<file path="config.mk">
export PLATFORM = ihp-sg13g2
export DESIGN_NAME = peripheral_root_controller_flat
export DESIGN_NICKNAME = d
export VERILOG_FILES = /design/src/rtl/peripheral_root_controller_if.sv /design/src/rtl/peripheral_root_controller.sv /design/src/flat_wrapper.sv
export SDC_FILE = /design/constraint.sdc
export NUM_CORES = 1
export LEC_CHECK = 0
export BUFFER_PORTS_ARGS = -buffer_cell sg13g2_buf_2
export CORE_MARGIN = 17
export CORE_UTILIZATION = 35
export CTS_CLUSTER_SIZE = 7
export DETAILED_ROUTE_END_ITERATION = 8
export PLACE_DENSITY = 0.59
export SKIP_CTS_REPAIR_TIMING = 1
export SLEW_MARGIN = 20
export SYNTH_ARGS = -nofsm -noshare
export SYNTH_HDL_FRONTEND = slang
export SYNTH_SLANG_ARGS = --single-unit
</file>
<file path="constraint.sdc">
create_clock -name clock -period 0.9 [get_ports clock]
set_input_delay 0.18 -clock clock [delete_from_list [all_inputs] [get_ports clock]]
set_output_delay 0.18 -clock clock [all_outputs]
set_load 0.01 [all_outputs]
</file>
<file path="src/rtl/peripheral_root_controller_if.sv">
`default_nettype none
// +--------------------------------------------------------------------------+
// | Module      : peripheral_root_controller_if                              |
// | Description : Bus bundle between the peripheral root controller, the    |
// |               peripheral enable tree below it and the shared             |
// |               clock/power source it sequences.                           |
// | Revision    : 1.0 - initial release                                      |
// +--------------------------------------------------------------------------+
// Signals:
//   tree_request      OR of all child parent_request lines (tree -> root)
//   tree_ready        source running and settled; children may enable
//   tree_silent       tree fully off
//   tree_starting     root powering up the source
//   tree_stopping     children must drop enables
//   source_enable_req request to the clock/power source (root -> source)
//   source_enable_ack source acknowledge (source -> root)
//   source_fault      one-cycle pulse when the source ack is lost
// Modports:
//   master  the root controller
//   slave   the tree / source environment
interface peripheral_root_controller_if;
  logic tree_request;
  logic tree_ready;
  logic tree_silent;
  logic tree_starting;
  logic tree_stopping;
  logic source_enable_req;
  logic source_enable_ack;
  logic source_fault;

  modport master (
    input  tree_request,
    input  source_enable_ack,
    output tree_ready,
    output tree_silent,
    output tree_starting,
    output tree_stopping,
    output source_enable_req,
    output source_fault
  );

  modport slave (
    output tree_request,
    output source_enable_ack,
    input  tree_ready,
    input  tree_silent,
    input  tree_starting,
    input  tree_stopping,
    input  source_enable_req,
    input  source_fault
  );
endinterface
`default_nettype wire

</file>
<file path="src/rtl/peripheral_root_controller.sv">
`default_nettype none
// +--------------------------------------------------------------------------+
// | Module      : peripheral_root_controller                                 |
// | Description : Root node of the peripheral enable tree. Sequences a      |
// |               shared clock/power source through an enable req/ack       |
// |               handshake, waits a settle delay after ack, tolerates a    |
// |               short idle hold-off, then drains the tree and shuts the    |
// |               source down.                                              |
// | Revision    : 1.0 - initial release                                      |
// +--------------------------------------------------------------------------+
// Parameters:
//   SETTLE_CYCLES  cycles spent settling after ack rises (0 skips settling)
//   IDLE_CYCLES    cycles of absent request tolerated before draining
//                  (0 drains immediately)
//   COUNTER_WIDTH  width of the shared down-counter; both delays must fit
// Ports:
//   clock         single clock, rising edge
//   async_resetn  asynchronous active-low reset
//   bus           master side of peripheral_root_controller_if
module peripheral_root_controller #(
  parameter int SETTLE_CYCLES = 16,
  parameter int IDLE_CYCLES   = 8,
  parameter int COUNTER_WIDTH = 8
) (
  input  logic                          clock,
  input  logic                          async_resetn,
  peripheral_root_controller_if.master  bus
);

  typedef enum logic [2:0] {
    ST_OFF      = 3'd0,
    ST_WAKE     = 3'd1,
    ST_SETTLE   = 3'd2,
    ST_READY    = 3'd3,
    ST_HOLD     = 3'd4,
    ST_DRAIN    = 3'd5,
    ST_SHUTDOWN = 3'd6
  } state_t;

  localparam logic [COUNTER_WIDTH-1:0] c_settle_load = COUNTER_WIDTH'(SETTLE_CYCLES);
  localparam logic [COUNTER_WIDTH-1:0] c_idle_load   = COUNTER_WIDTH'(IDLE_CYCLES);
  // Two quiet cycles cover the children's one-cycle enable delay.
  localparam logic [COUNTER_WIDTH-1:0] c_drain_load  = COUNTER_WIDTH'(2);
  localparam logic [COUNTER_WIDTH-1:0] c_one         = COUNTER_WIDTH'(1);
  localparam bit                       c_skip_settle = (SETTLE_CYCLES == 0);
  localparam bit                       c_skip_hold   = (IDLE_CYCLES == 0);

  state_t                     state_q, state_d;
  logic [COUNTER_WIDTH-1:0]   cnt_q,   cnt_d;
  logic                       fault_q, fault_d;

  always_ff @(posedge clock or negedge async_resetn) begin
    if (!async_resetn) begin
      state_q <= ST_OFF;
      cnt_q   <= '0;
      fault_q <= 1'b0;
    end else begin
      state_q <= state_d;
      cnt_q   <= cnt_d;
      fault_q <= fault_d;
    end
  end

  always_comb begin
    state_d = state_q;
    cnt_d   = cnt_q;
    fault_d = 1'b0;
    case (state_q)
      ST_OFF: begin
        if (bus.tree_request) state_d = ST_WAKE;
      end
      ST_WAKE: begin
        if (bus.source_enable_ack) begin
          if (c_skip_settle) begin
            state_d = ST_READY;
          end else begin
            state_d = ST_SETTLE;
            cnt_d   = c_settle_load;
          end
        end
      end
      // In SETTLE/READY/HOLD the source has already acknowledged, so a low
      // ack means it was lost; that outranks every other transition.
      ST_SETTLE: begin
        if (!bus.source_enable_ack) begin
          state_d = ST_WAKE;
          fault_d = 1'b1;
        end else if (cnt_q == c_one) begin
          state_d = ST_READY;
        end else begin
          cnt_d = cnt_q - c_one;
        end
      end
      ST_READY: begin
        if (!bus.source_enable_ack) begin
          state_d = ST_WAKE;
          fault_d = 1'b1;
        end else if (!bus.tree_request) begin
          if (c_skip_hold) begin
            state_d = ST_DRAIN;
            cnt_d   = c_drain_load;
          end else begin
            state_d = ST_HOLD;
            cnt_d   = c_idle_load;
          end
        end
      end
      ST_HOLD: begin
        if (!bus.source_enable_ack) begin
          state_d = ST_WAKE;
          fault_d = 1'b1;
        end else if (bus.tree_request) begin
          state_d = ST_READY;
        end else if (cnt_q == c_one) begin
          state_d = ST_DRAIN;
          cnt_d   = c_drain_load;
        end else begin
          cnt_d = cnt_q - c_one;
        end
      end
      ST_DRAIN: begin
        // Any request restarts the quiet window; it never aborts the drain.
        if (bus.tree_request) begin
          cnt_d = c_drain_load;
        end else if (cnt_q == c_one) begin
          state_d = ST_SHUTDOWN;
        end else begin
          cnt_d = cnt_q - c_one;
        end
      end
      ST_SHUTDOWN: begin
        if (!bus.source_enable_ack) state_d = ST_OFF;
      end
      default: begin
        state_d = ST_OFF;
      end
    endcase
  end

  assign bus.tree_silent       = (state_q == ST_OFF);
  assign bus.tree_starting     = (state_q == ST_WAKE)  || (state_q == ST_SETTLE);
  assign bus.tree_ready        = (state_q == ST_READY) || (state_q == ST_HOLD);
  assign bus.tree_stopping     = (state_q == ST_DRAIN) || (state_q == ST_SHUTDOWN);
  assign bus.source_enable_req = (state_q != ST_OFF)   && (state_q != ST_SHUTDOWN);
  assign bus.source_fault      = fault_q;

endmodule
`default_nettype wire

</file>
<file path="src/flat_wrapper.sv">
// flat-port wrapper written by rule: the top's interface ports become plain ports
module peripheral_root_controller_flat 
#(
  parameter int SETTLE_CYCLES = 16,
  parameter int IDLE_CYCLES   = 8,
  parameter int COUNTER_WIDTH = 8
)
  (clock, async_resetn, bus_tree_request, bus_source_enable_ack, bus_tree_ready, bus_tree_silent, bus_tree_starting, bus_tree_stopping, bus_source_enable_req, bus_source_fault);
  peripheral_root_controller_if bus_i ();
  input  logic clock;
  input  logic async_resetn;
  input wire logic [$bits(bus_i.tree_request)-1:0] bus_tree_request;
  input wire logic [$bits(bus_i.source_enable_ack)-1:0] bus_source_enable_ack;
  output wire logic [$bits(bus_i.tree_ready)-1:0] bus_tree_ready;
  output wire logic [$bits(bus_i.tree_silent)-1:0] bus_tree_silent;
  output wire logic [$bits(bus_i.tree_starting)-1:0] bus_tree_starting;
  output wire logic [$bits(bus_i.tree_stopping)-1:0] bus_tree_stopping;
  output wire logic [$bits(bus_i.source_enable_req)-1:0] bus_source_enable_req;
  output wire logic [$bits(bus_i.source_fault)-1:0] bus_source_fault;
  assign bus_i.tree_request = bus_tree_request;
  assign bus_i.source_enable_ack = bus_source_enable_ack;
  assign bus_tree_ready = bus_i.tree_ready;
  assign bus_tree_silent = bus_i.tree_silent;
  assign bus_tree_starting = bus_i.tree_starting;
  assign bus_tree_stopping = bus_i.tree_stopping;
  assign bus_source_enable_req = bus_i.source_enable_req;
  assign bus_source_fault = bus_i.source_fault;
  peripheral_root_controller #(.SETTLE_CYCLES(SETTLE_CYCLES), .IDLE_CYCLES(IDLE_CYCLES), .COUNTER_WIDTH(COUNTER_WIDTH)) u_core (.clock(clock), .async_resetn(async_resetn), .bus(bus_i));
endmodule
</file>
Yosys cells after proc, flatten, opt, wreduce, memory -nomap -nowiden
Cells that the tools add are included.
Widths: inputs -> output; s select.
- output and inout bits: 6
- memory bits (read-only): 0
- memory bits (writable): 0
- input port bits: 4
- flip-flop bits (word level): 12
- word-level logic and storage cells: 60
- latch bits: 0
- memories kept: 0
- bitwise logic cells: 0
- eq/ne operators: 21
- $lt $le $gt $ge: 0
- div/mod/pow operators: 0
- reduce and logical (&&, ||, !) cells: 10
- multiplexer cells: 25
- add/subtract/negate cells: 1
- multipliers: 0
- shift operators: 0
- operators by type and width (operator ; count):
    $mux 8 ; 9
    $pmux 8 s5 ; 1
    $mux 3 ; 12
    $pmux 3 s7 ; 1
    $ne 2x2->1 const B ; 9
    $eq 3x3->1 const B ; 3
    $eq 8x1->1 const B ; 1
    $reduce_and 8->1 ; 1
    $sub 8x1->8 const B ; 1
    $reduce_and 7->1 ; 1
    $eq 3x2->1 const B ; 2
    $ne 3x3->1 const B ; 2
    $reduce_bool 5->1 ; 1
    $ne 4x3->1 const B ; 1
    $eq 3x1->1 const B ; 1
    $logic_not 3->1 ; 1
    $logic_or 1x1->1 ; 3
    $ne 3x2->1 const B ; 1
    $reduce_bool 3->1 ; 1
    $reduce_or 3->1 ; 1
    $mux 1 ; 2
    $ne 2x1->1 const B ; 1
    $logic_and 1x1->1 ; 1

Depth between registers and ports, before layout
Gate-level depths: netlist (run 1).
- depth after elaboration: 5
- depth in mapped cells: 7
- depth with buffers taken out: 5

Worst setup path after synthesis (run 1)
OpenSTA, ideal clock, no wires.
- path kind: reg-to-reg
- start point: register u_core.cnt_q[0]
- end point: register u_core.state_q[0]
- cell stages (with the launch flop): 7
- data arrival time: 0.842 ns
- period minus slack after synthesis: 0.981 ns
- path slack: -0.081 ns
- library setup time: 0.139 ns
- cells stage by stage: dfrbpq_1 > buf_8 > nor2b_2 > and4_1 > o21ai_1 > a21o_1 > a221oi_1
- word-level cells in the longest chain between the ends: 3
- elaborated cells on any way between the ends: 5
- classes of those cells: eq/ne: 4; reduce/logical: 1
- ends and longest elaborated chain (item ; line ; text):
    start: declaration ; peripheral_root_controller.sv:49 ; logic [COUNTER_WIDTH-1:0] cnt_q, cnt_d;
    start signal: assignment ; peripheral_root_controller.sv:59 ; cnt_q <= cnt_d;
    $eq 8x1->1 (*) ; peripheral_root_controller.sv:88, peripheral_root_controller.sv:114, peripheral_root_controller.sv:125 ;
    $ne 4x3->1 (no line) (tied with other cells) ; - ;
    $reduce_and 8->1 (no line) (*) ; - ;
    end signal: assignment ; peripheral_root_controller.sv:58 ; state_q <= state_d;
    end: declaration ; peripheral_root_controller.sv:48 ; state_t state_q, state_d;
Every way passes the cells marked *; elsewhere a longest branch is shown, timed or not.
A chain may end at the register's enable or synchronous reset.

Worst setup path in the final report (run 1)
- start point: register u_core.state_q[2]
- end point: output port bus_tree_ready
- word-level cells in the longest chain between the ends: 2
- elaborated cells on any way between the ends: 3
- classes of those cells: eq/ne: 2; reduce/logical: 1
- ends and longest elaborated chain (item ; line ; text):
    $eq 3x2->1 / $eq 3x3->1 (equally long branches) ; peripheral_root_controller.sv:142 ; assign bus.tree_ready = (state_q == ST_READY) || (state_q == ST_HOLD);
    $logic_or 1x1->1 (*) ; peripheral_root_controller.sv:142 ;
    end: declaration ; flat_wrapper.sv:14 ; output wire logic [$bits(bus_i.tree_ready)-1:0] bus_tree_ready;
Marked as above.

==> results of run 1 <==
-- worst max-delay path: cells and delay by family (launching register included) --
kind | cells | cell delay [ns]
DFF | 1 | 0.23
AOI/OAI and AO/OA | 1 | 0.04
buffers and inverters | 3 | 0.29
and+or+nand+nor | 2 | 0.15
-- routing by layer --
metal / GRT usage [%] / part of all wire (%) / vias up
Metal3: 6.98 / 41 / 16
Metal4: 0 / 2.0 / 0
Metal2: 12.1 / 57 / 470
Metal1: - / - / 539
Metal5: 0 / 0 / -
-- final cells by class --
class	count	area [um2]	area share, %
inverter	6	36.3	1.62
multi-input combinational	88	904	40.2
sequential	12	597	26.6
timing repair buffer	72	675	30.0
clock buffer	4	34.5	1.53
-- state kept, by name (all words and copies together) (netlist names) --
register and count:
u_core.bus.source_fault 1, u_core.cnt_q 8, u_core.state_q 3
-- logic make-up (layout without fill, tap and decap cells) --
group	count (synthesis)	after routing	share of synthesized area, %
AND/OR/NAND/NOR	50	50	29.9
buffers and inverters	11	82	5.76
flip-flops	12	12	38.1
XOR/XNOR	2	2	1.88
multiplexers	1	1	1.18
AO/OA/AOI/OAI	35	35	23.3
-- final timing paths --
| kind | to | cells after the start | startpoint |
|---|---|---|---|
| min in group clock | u_core.bus.source_fault | 3 | bus_source_enable_ack |
| min reg2reg | u_core.cnt_q[6] | 3 | u_core.cnt_q[6] |
| min | u_core.cnt_q[7] | 1 | async_resetn |
| max in group asynchronous | u_core.cnt_q[2] | 2 | async_resetn |
| max reg2reg | u_core.cnt_q[4] | 7 | u_core.state_q[2] |
| max | bus_tree_ready | 6 | u_core.state_q[2] |
-- cells in the final DEF (no fill, tap or decap) --
| cell type | count |
|---|---|
| inv_2 | 2 |
| nand2b_2 | 2 |
| or2_2 | 1 |
| nor3_1 | 2 |
| nor2b_2 | 3 |
| a22oi_1 | 4 |
| buf_4 | 1 |
| nand3b_1 | 2 |
| nor2_2 | 2 |
| nor3_2 | 1 |
| nand2_1 | 3 |
| a21o_1 | 5 |
| o21ai_1 | 20 |
| inv_1 | 4 |
| buf_8 | 7 |
| dfrbpq_1 | 7 |
| a21oi_1 | 3 |
| nand4_1 | 1 |
| mux2_1 | 1 |
| and4_1 | 1 |
| xnor2_1 | 1 |
| nand2_2 | 3 |
| dfrbpq_2 | 5 |
| nand3_1 | 5 |
| buf_1 | 48 |
| nor2_1 | 10 |
| xor2_1 | 1 |
| a221oi_1 | 3 |
| and2_1 | 2 |
| nor4_2 | 1 |
| nor2b_1 | 8 |
| nand2b_1 | 3 |
| buf_2 | 20 |
-- power by group through the flow --
stage / combinational [mW] / sequential, mW / clock [mW]
2_1_floorplan: 1.11 / 1.17 / 0
3_3_place_gp: 1.73 / 1.17 / 0
3_5_place_dp: 1.75 / 1.17 / 0
4_1_cts: 1.76 / 1.16 / 0.195
5_1_grt: 2.37 / 1.21 / 0.220
6_report: 2.18 / 1.19 / 0.193
-- metrics by stage --
step	std cells	hold WS [ns]
2_1_floorplan	111	0.233
3_3_place_gp	161	0.350
3_5_place_dp	161	0.351
4_1_cts	165	0.221
5_1_grt	182	0.210
6_report	182	0.219
==> results.md, run 1 <==
- Status: finished, violations left
- Failing checks: setup timing
- DRC: 0
- Tot Pwr: ~3.6 mW
- Die Ht: 100 um
- Chip width: around 100 um
- YS warnings: 1
- Clock Latency Late Sink: 0.17 ns
- Dpl ws: -0.151 ns
- Crit path arrival time: about 0.9 ns
- Dominant cell type by area after synthesis: dfrbpq_1
- Routed length on Metal3: roughly 1.5 mm
- Clk pwr share: around 5.4%
- Routed len/inst: approximately 20 um
- Data required, critical path: around 0.72 ns
- Worst setup margin: -0.171 ns
- Syn Nets: approximately 120
- Site Rows: 17
- Max-fanout violation count: 0
- Setup violators final: 15
- Root Buffer: buf_2
- # nets final: roughly 190
- Post-Syn Area per Cell: roughly 14 um2
- Min-delay worst type: input pin to async pin
- Final Hold Fails: 0
- PD cells: around 1600 nW/um2
- Setup Skew: about 0.0018 ns
- Fillers: 265
- Worst reg-to-reg setup slack: -0.16 ns
- Vias in the first global route: 925
- Slew Viols, Final: 0
- Antenna diode count: 0
- Setup crit end kind: output pin
- HPWL after DPL: 2.50 mm
- Global-route wire length before repair: 5.13 mm
- FMAX: 0.933 GHz
- Critical-path cell list: buf_8 -> nor2b_2 -> buf_2 -> nand2_2 -> o21ai_1 -> buf_2
- Metal4 wire length: ~73 um
- Routed vias/inst: 5.63
- CTS Buf Count: 3
- Yosys reg bits: 12
- Max cap viols: 0
- Most frequent cells after synthesis: o21ai_1 (20), dfrbpq_1 (12), nor2_1 (12)
- CP max stage cell: dfrbpq_2
- Final wirelength: 3.65 mm
- Slew @ Worst Pin: 0.196 ns
- GRT overflow: 0
- Relative slew slack: 92.2%
- Mapped Area: about 1500 um2
- Comb power frac: 61.2%
- Top fanout value on the critical path: 6
- P_sw: between 1 and 1.5 mW
- CTS tree: done
- GPL Wtd Cong: 0.484
- Core box area: around 4200 um2
- Final Util: a little over half
- Layout area overhead: 45.5%
- Final instance area: 2250 um2
- Int Pwr: 2.29 mW
- Final Critical Period: 1.07 ns
- Final Cycle Share: 119%
- Synth Flop Type: dfrbpq_1
- Register area share after synthesis: a little under two fifths
- H-tree depth: 1
- N_taps: 0
- Most common cell in the netlist: o21ai_1
- Placed cell area: around 2000 um2
- Num ports: 10
- Largest net degree at the start of global routing: 9
- Final ANT Viol Nets: 0
- Yosys top cell area share: 38.1%
- DRT Metal2 WL: 2.08 mm
- CP startpoint kind: register
- DIE AREA: 10100 um2
- Initial core utilization: 36.5%
- Initial antenna violation count: 0
- Deepest clock path buffer count: 2
- Total track usage: under 10%
- Flop pwr share: 33.4%
- Port buffer count: 9
- Unrepaired setup endpoints after global routing: yes
- Yosys cell types: 27
- Worst path max stage delay: 0.23 ns
- Layout cell share with drive strength beyond 1: 26.4%
- Worst vdd ir: 8560 uV
- Drt first pass iters: 4
- Most used cell, CP: buf_2
- Crit Path Class: register to output pin
- Cells after Synth: 111
- 1st-iter DRT viols: 46
- Via count: roughly 1000
- Number of clock sinks: 12
- Leakage power: ~140 nW
- Setup tns final: -1.92 ns
- Top post-synthesis cells by area: dfrbpq_1 (38%), o21ai_1 (12%), nor2_1 (5.6%), nor2b_1 (5.3%), a21o_1 (4.1%)
- Clk slew on worst S/H paths: 0.07 ns
- Sw Share: 35.7%
(Power assumes the default switching activity.)
==> inputs of run 2 (changes only) <==
==> constraint.sdc (replaced) <==
create_clock -name clock -period 0.9 [get_ports clock]
set_input_delay 0.09 -clock clock [delete_from_list [all_inputs] [get_ports clock]]
set_output_delay 0.09 -clock clock [all_outputs]
set_load 0.01 [all_outputs]
==> run 2 against run 1 <==
Compared with the run above:
- the run still ends with setup timing unresolved
- clock power about the same
- die area unchanged
- via count fell by 1.7%
- total power is 1.8% lower
- global-route usage is 0.24 points higher
- design area fell by 2.2%
- first-iteration DRC count is 61% higher
- flip-flop and latch count is the same
- non-clock buffer count shrank 10
- combinational power shrank 2%
- fmax rose by 0.13%
- wire length shrank 2.1%
- largest cell class unchanged
==> results.md, run 2 (synthesis results as in run 1) <==
- P_sw: 1.23 mW (-3.0%)
- Worst reg-to-reg setup slack: -0.17 ns (about the same)
- Max-fanout violation count: 0 (unchanged)
- Final Hold Fails: 0 (unchanged)
- Num ports: 10 (unchanged)
- Worst vdd ir: 17900 uV (+110%)
- Chip width: 100 um (unchanged)
- Core box area: 4230 um2 (unchanged)
- Clk pwr share: 5.6% (+0.2 points)
- 1st-iter DRT viols: 74 (+61%)
- Initial antenna violation count: 0 (unchanged)
- N_taps: 0 (unchanged)
- Fillers: 261 (-1.5%)
- Reg area: 597 um2 (unchanged)
- Clock Latency Late Sink: 0.17 ns (about the same)
- Data required, critical path: 0.96 ns (+0.24 ns)
- Biggest register: u_core.cnt_q
- Site Rows: 17 (unchanged)
- Layout area overhead: 42.3%
- Largest net degree at the start of global routing: 9 (unchanged)
- Int Pwr: 2.26 mW (-1.2%)
- Clk slew on worst S/H paths: 0.08 ns (about the same)
- Deepest clock path buffer count: 2 (unchanged)
- Flop pwr share: 33.5% (about the same)
- Layout cell share with drive strength beyond 1: 27.9% (+1.5 points)
- Final Cycle Share: 119% (-0.15 points)
- WHS Path Cells: 3
- Failing checks: setup timing
- Final ANT Viol Nets: 0 (unchanged)
- Setup crit end kind: register
- FMAX: 0.935 GHz (+0.13%)
- Endpoint, Worst Hold: u_core.bus.source_fault
- Max reg flops: 8 (unchanged)
- Multi-input logic area: 907 um2 (+0.40%)
- Leakage power: 140 nW (+2.9%)
- Routed vias/inst: 5.86 (+4.1%)
- Slew @ Worst Pin: 0.209 ns (+0.0125 ns)
- CTS Buf Count: 3 (unchanged)
- Most frequent cells in the layout: buf_1 (38), o21ai_1 (20), buf_2 (20), nor2_1 (10), dfrbpq_1 (7)
- Final wirelength: 3.57 mm (-2.1%)
- Relative slew slack: 91.7% (-0.50 points)
- H-tree depth: 1 (unchanged)
- Non-filler instance count after layout: 172 (-5.5%)
- Port buffer count: 9 (unchanged)
- Min-delay worst type: input pin to register
- Sw Share: 35.3% (-0.44 points)
- Unrepaired setup endpoints after global routing: yes
- PD cells: 1590 nW/um2 (+0.36%)
- Top fanout value on the critical path: 8 (+2)
- Hold Crit Start: bus_source_enable_ack
- Setup violators final: 12 (-3)
- Setup Skew: 0.00359 ns (+0.00182 ns)
- Leading cell type in the layout, fill and taps excluded: buf_1
- Via count: 1008 (-1.7%)
- DRC: 0 (unchanged)
- CP startpoint kind: register
- Crit Path Class: register to register
- Worst setup margin: -0.170 ns (+0.00135 ns)
- Initial core utilization: 36.5% (unchanged)
- Max cap viols: 0 (unchanged)
- FF-to-FF End: u_core.cnt_q[2]
- # nets final: 177 (-5.3%)
- Root Buffer: buf_2
- Drt first pass iters: 4 (unchanged)
- Slew Viols, Final: 0 (unchanged)
- GRT overflow: 0 (unchanged)
- CTS tree: done
- GPL Wtd Cong: 0.489 (+1.1%)
- Placed Cells: 153 (-5.0%)
- DIE AREA: 10100 um2 (unchanged)
- Comb power frac: 60.9% (-0.3 points)
- Routed len/inst: 20.8 um (+3.6%)
- Total track usage: 4.84% (+0.24 points)
- Number of clock sinks: 12 (unchanged)
- Worst r2r src: u_core.state_q[2]
- Tot Pwr: 3.49 mW (-1.8%)
- Final Critical Period: 1.07 ns (-0.00135 ns)
- Setup tns final: -1.45 ns (+0.470 ns)
- Antenna diode count: 0 (unchanged)
- HPWL after DPL: 2.55 mm (+2.3%)
- Status: finished, violations left
- Global-route wire length before repair: 5.34 mm (+3.9%)
- Vias in the first global route: 911 (-1.5%)
- Crit path arrival time: 1.13 ns (+0.24 ns)
- R2R cell count: 7 (unchanged)
- Die Ht: 100 um (unchanged)
-- run 2: cell types whose count changed in the layout (fill, tap and decap cells not counted), sizes merged --
cell,previous run,this run
buf,76,66
-- run 2: worst max path at each step --
stage                     cells after the start         startpoint  slack, ns           endpoint
after floorplan                               6    u_core.cnt_q[0]      -0.06  u_core.state_q[0]
after global placement                        6  u_core.state_q[2]      -0.10    u_core.cnt_q[3]
after detailed placement                      6  u_core.state_q[2]      -0.16    u_core.cnt_q[3]
after CTS                                     6  u_core.state_q[2]      -0.18    u_core.cnt_q[3]
after global routing                          7  u_core.state_q[2]      -0.24    u_core.cnt_q[3]
final                                         7  u_core.state_q[2]      -0.17    u_core.cnt_q[2]
-- run 2: power groups by stage --
stage | Combinational (mW) | Sequential (mW) | Clock (mW)
6_report | 2.13 | 1.17 | 0.196
5_1_grt | 2.32 | 1.19 | 0.228
4_1_cts | 1.68 | 1.15 | 0.206
3_5_place_dp | 1.68 | 1.17 | 0
3_3_place_gp | 1.63 | 1.16 | 0
2_1_floorplan | 1.11 | 1.17 | 0
-- run 2: final cells by class --
class | count | share of cell area (%)
multi-input combinational | 88 | 41.3
timing repair buffer | 62 | 28.4
sequential | 12 | 27.2
clock buffer | 4 | 1.57
inverter | 6 | 1.57
-- run 2: worst max-delay path, cell delays in order (launching register included) --
cell and delay (ns):
dfrbpq_2 0.22, a21o_1 0.11, a221oi_1 0.20, buf_1 0.12, nor2b_2 0.05, buf_8 0.09
o21ai_1 0.11, o21ai_1 0.06
-- run 2: layer usage --
layer | vias to the layer above | GRT usage (%) | wire (um)
Metal3 | 30 | 7.16 | 1450
Metal5 | - | 0 | 0
Metal2 | 455 | 12.9 | 2020
Metal1 | 523 | - | -
Metal4 | 0 | 0 | 110
-- run 2: metrics by stage --
stage / hold WS [ns] / setup slack, ns / utilization (%) / area, um2
2_1_floorplan: 0.143 / -0.0575 / - / 1570
3_3_place_gp: 0.323 / -0.102 / 44.3 / 1870
3_5_place_dp: 0.320 / -0.158 / 44.3 / 1870
4_1_cts: 0.127 / -0.183 / 45.1 / 1910
5_1_grt: 0.126 / -0.236 / 52.0 / 2200
6_report: 0.135 / -0.170 / 52.0 / 2200
==> inputs of run 3 (changes only) <==
ABC_AREA = 1   (was default)
CORE_AREA = 17 17 80 83   (was default)
CORE_MARGIN = default   (was 17)
CORE_UTILIZATION = default   (was 35)
DIE_AREA = 0 0 97 100   (was default)
PLACE_DENSITY = 0.7   (was 0.59)
==> run 3 against run 2 <==
Compared with the run above:
- the flow still finishes with violations (setup timing)
- synthesized area rose by 11%
- non-clock buffer count down 2
- fmax decreased by 3.6%
- worst hold slack worse by 0.0025 ns
- count of clock-buffer cells in the layout unchanged
- critical path depth rose by 2
- clock power about the same
- largest cell class unchanged
==> results.md, run 3 <==
- Drt first pass iters: 4 (unchanged)
- Placed Cells: 192 (+25%)
- Status: finished, violations left
- Top post-synthesis cells by area: dfrbpq_1 (34%), nand2_1 (17%), nand3_1 (7.4%), nor2_1 (6.8%), inv_1 (5.1%)
- Synth Flop Type: dfrbpq_1
- Clk slew on worst S/H paths: 0.07 ns (about the same)
- Comb power frac: 58.0% (-2.9 points)
- Port buffer count: 9 (unchanged)
- CTS Buf Count: 3 (unchanged)
- Leading cell type in the layout, fill and taps excluded: buf_1
- Syn Nets: 146 (+27%)
- CTS tree: done
- YS warnings: 1 (unchanged)
- Number of clock sinks: 12 (unchanged)
- Worst vdd ir: 17700 uV (-1.4%)
- Max reg flops: 8 (unchanged)
- Final Cycle Share: 123% (+4.5 points)
- Yosys cell types: 19 (-30%)
- Final wirelength: 3.54 mm (-1.0%)
- Worst reg-to-reg setup slack: -0.21 ns (-0.04 ns)
- Vias in the first global route: 994 (+9.1%)
- Cells after Synth: 142 (+28%)
- Routed len/inst: 17.4 um (-16%)
- Flop pwr share: 35.6% (+2.1 points)
- Die Ht: 100 um (-0.42%)
- GRT overflow: 0 (unchanged)
- Max-fanout violation count: 0 (unchanged)
- Slew @ Worst Pin: 0.141 ns (-0.0676 ns)
- Top fanout value on the critical path: 7 (-1)
- Register area share after synthesis: 34.4% (-3.7 points)
- P_sw: 1.22 mW (-0.61%)
- Most frequent cells after synthesis: nand2_1 (39), inv_1 (16), nor2_1 (16)
- Dominant cell type by area after synthesis: dfrbpq_1
- Global-route wire length before repair: 5.60 mm (+5.0%)
- Chip width: 97 um (-3.4%)
- Tot Pwr: 3.12 mW (-11%)
- Biggest register: u_core.cnt_q
- # nets final: 208 (+18%)
- Post-Syn Area per Cell: 12.0 um2 (-13%)
- Most frequent cells in the layout: buf_1 (45), nand2_1 (33), buf_2 (16), inv_1 (15)
- Initial antenna violation count: 0 (unchanged)
- Layout area overhead: 29.9%
- Min-delay worst type: input pin to async pin
- Deepest clock path buffer count: 2 (unchanged)
- Layout cell share with drive strength beyond 1: 26.1% (-1.8 points)
- Crit path arrival time: 1.16 ns (+0.03 ns)
- Via count: 1070 (+6.2%)
- DRC: 0 (unchanged)
- Site Rows: 16 (-1)
- Failing checks: setup timing
- Sw Share: 39.2% (+4.0 points)
- Yosys top cell area share: 34.4% (-3.7 points)
- Routed vias/inst: 5.27 (-10%)
- FF-to-FF End: u_core.cnt_q[5]
- CP startpoint kind: register
- Largest net degree at the start of global routing: 9 (unchanged)
- Max cap viols: 0 (unchanged)
- DIE AREA: 9700 um2 (-3.8%)
- Num ports: 10 (unchanged)
- Antenna diode count: 0 (unchanged)
- Clock Latency Late Sink: 0.17 ns (about the same)
- Non-filler instance count after layout: 203 (+18%)
- Relative slew slack: 94.4% (+2.7 points)
- Final Hold Fails: 0 (unchanged)
- Slew Viols, Final: 0 (unchanged)
- Worst setup margin: -0.210 ns (-0.0401 ns)
- Worst Setup SP: u_core.state_q[1]
- 1st-iter DRT viols: 121 (+64%)
- Final Critical Period: 1.11 ns (+0.0401 ns)
- Worst r2r src: u_core.state_q[1]
- Final ANT Viol Nets: 0 (unchanged)
- Unrepaired setup endpoints after global routing: yes
- Total track usage: 5.25% (+0.41 points)
- R2R cell count: 9 (+2)
- Setup tns final: -2.29 ns (-0.842 ns)
- Data required, critical path: 0.95 ns (about the same)
- H-tree depth: 1 (unchanged)
- FMAX: 0.901 GHz (-3.6%)
- Setup crit end kind: register
- Crit Path Class: register to register
- HPWL after DPL: 2.56 mm (+0.23%)
- Root Buffer: buf_2
- GPL Wtd Cong: 0.519 (+6.2%)
- N_taps: 0 (unchanged)
- Initial core utilization: 45.3% (+8.7 points)
- Mapped Area: 1710 um2 (+11%)
- Yosys reg bits: 12 (unchanged)
- Clk pwr share: 6.3% (+0.7 points)
- Setup Skew: 0.000760 ns (-0.00283 ns)
- Int Pwr: 1.89 mW (-16%)
- Leakage power: 107 nW (-24%)
- Most common cell in the netlist: nand2_1
- Setup violators final: 15 (+3)
- PD cells: 1400 nW/um2 (-12%)
- Critical path destination: u_core.cnt_q[5]
- Core box area: 3770 um2 (-11%)
==> run 3: final cells by class <==
class	instances	area, um2
flip-flops and latches	12	593
multi-input cells	107	978
clock buffers	4	34.5
fillers	232	1550
inverters	20	125
repair buffers	60	490
==> run 3: kinds of logic (layout without fill, tap and decap cells) <==
group	Yosys count	after routing	synth area share, %
simple gates	88	88	42.9
xor+xnor	4	4	3.40
compound gates	15	15	8.38
buf+inv	23	84	10.9
flops	12	12	34.4
==> run 3: critical path, stage by stage (launching register included) <==
cell	delay (ns)
dfrbpq_2	0.22
inv_1	0.08
nand3_1	0.15
buf_4	0.12
inv_2	0.04
nand2_2	0.05
nand3_1	0.07
buf_4	0.12
o21ai_1	0.05
o21ai_1	0.08
==> run 3: how the worst min path moves through the flow <==
stage                                    endpoint  slack (ns)  depth (start not counted)
final                           u_core.state_q[1]        0.13                          1
after global routing            u_core.state_q[0]        0.11                          1
after CTS                       u_core.state_q[1]        0.12                          1
after detailed placement          u_core.cnt_q[6]        0.30                          2
after global placement            u_core.cnt_q[6]        0.28                          2
after floorplan           u_core.bus.source_fault        0.19                          0
==> run 3: power groups by stage <==
stage | registers [mW] | logic, mW | clock network (mW)
after global placement | 1.11 | 1.57 | 0
after detailed placement | 1.11 | 1.60 | 0
final | 1.11 | 1.81 | 0.197
after CTS | 1.10 | 1.61 | 0.206
after global routing | 1.13 | 2.03 | 0.226
after floorplan | 1.11 | 1.15 | 0
==> run 3: per-layer routing <==
metal	up-vias	routed length (um)	global-route usage, %
Metal3	51	1280	7.03
Metal1	570	-	-
Metal4	0	291	0
Metal2	449	1960	15.2
Metal5	-	0	0
==> run 3: metrics by stage <==
step / cell area, um2 / hold slack [ns] / setup slack (ns) / utilization, %
after global placement: 2040 / 0.284 / -0.114 / 54.2
final: 2220 / 0.132 / -0.210 / 58.8
after detailed placement: 2040 / 0.298 / -0.123 / 54.2
after floorplan: 1710 / 0.187 / -0.0125 / -
after CTS: 2080 / 0.123 / -0.166 / 55.1
after global routing: 2220 / 0.112 / -0.260 / 58.8
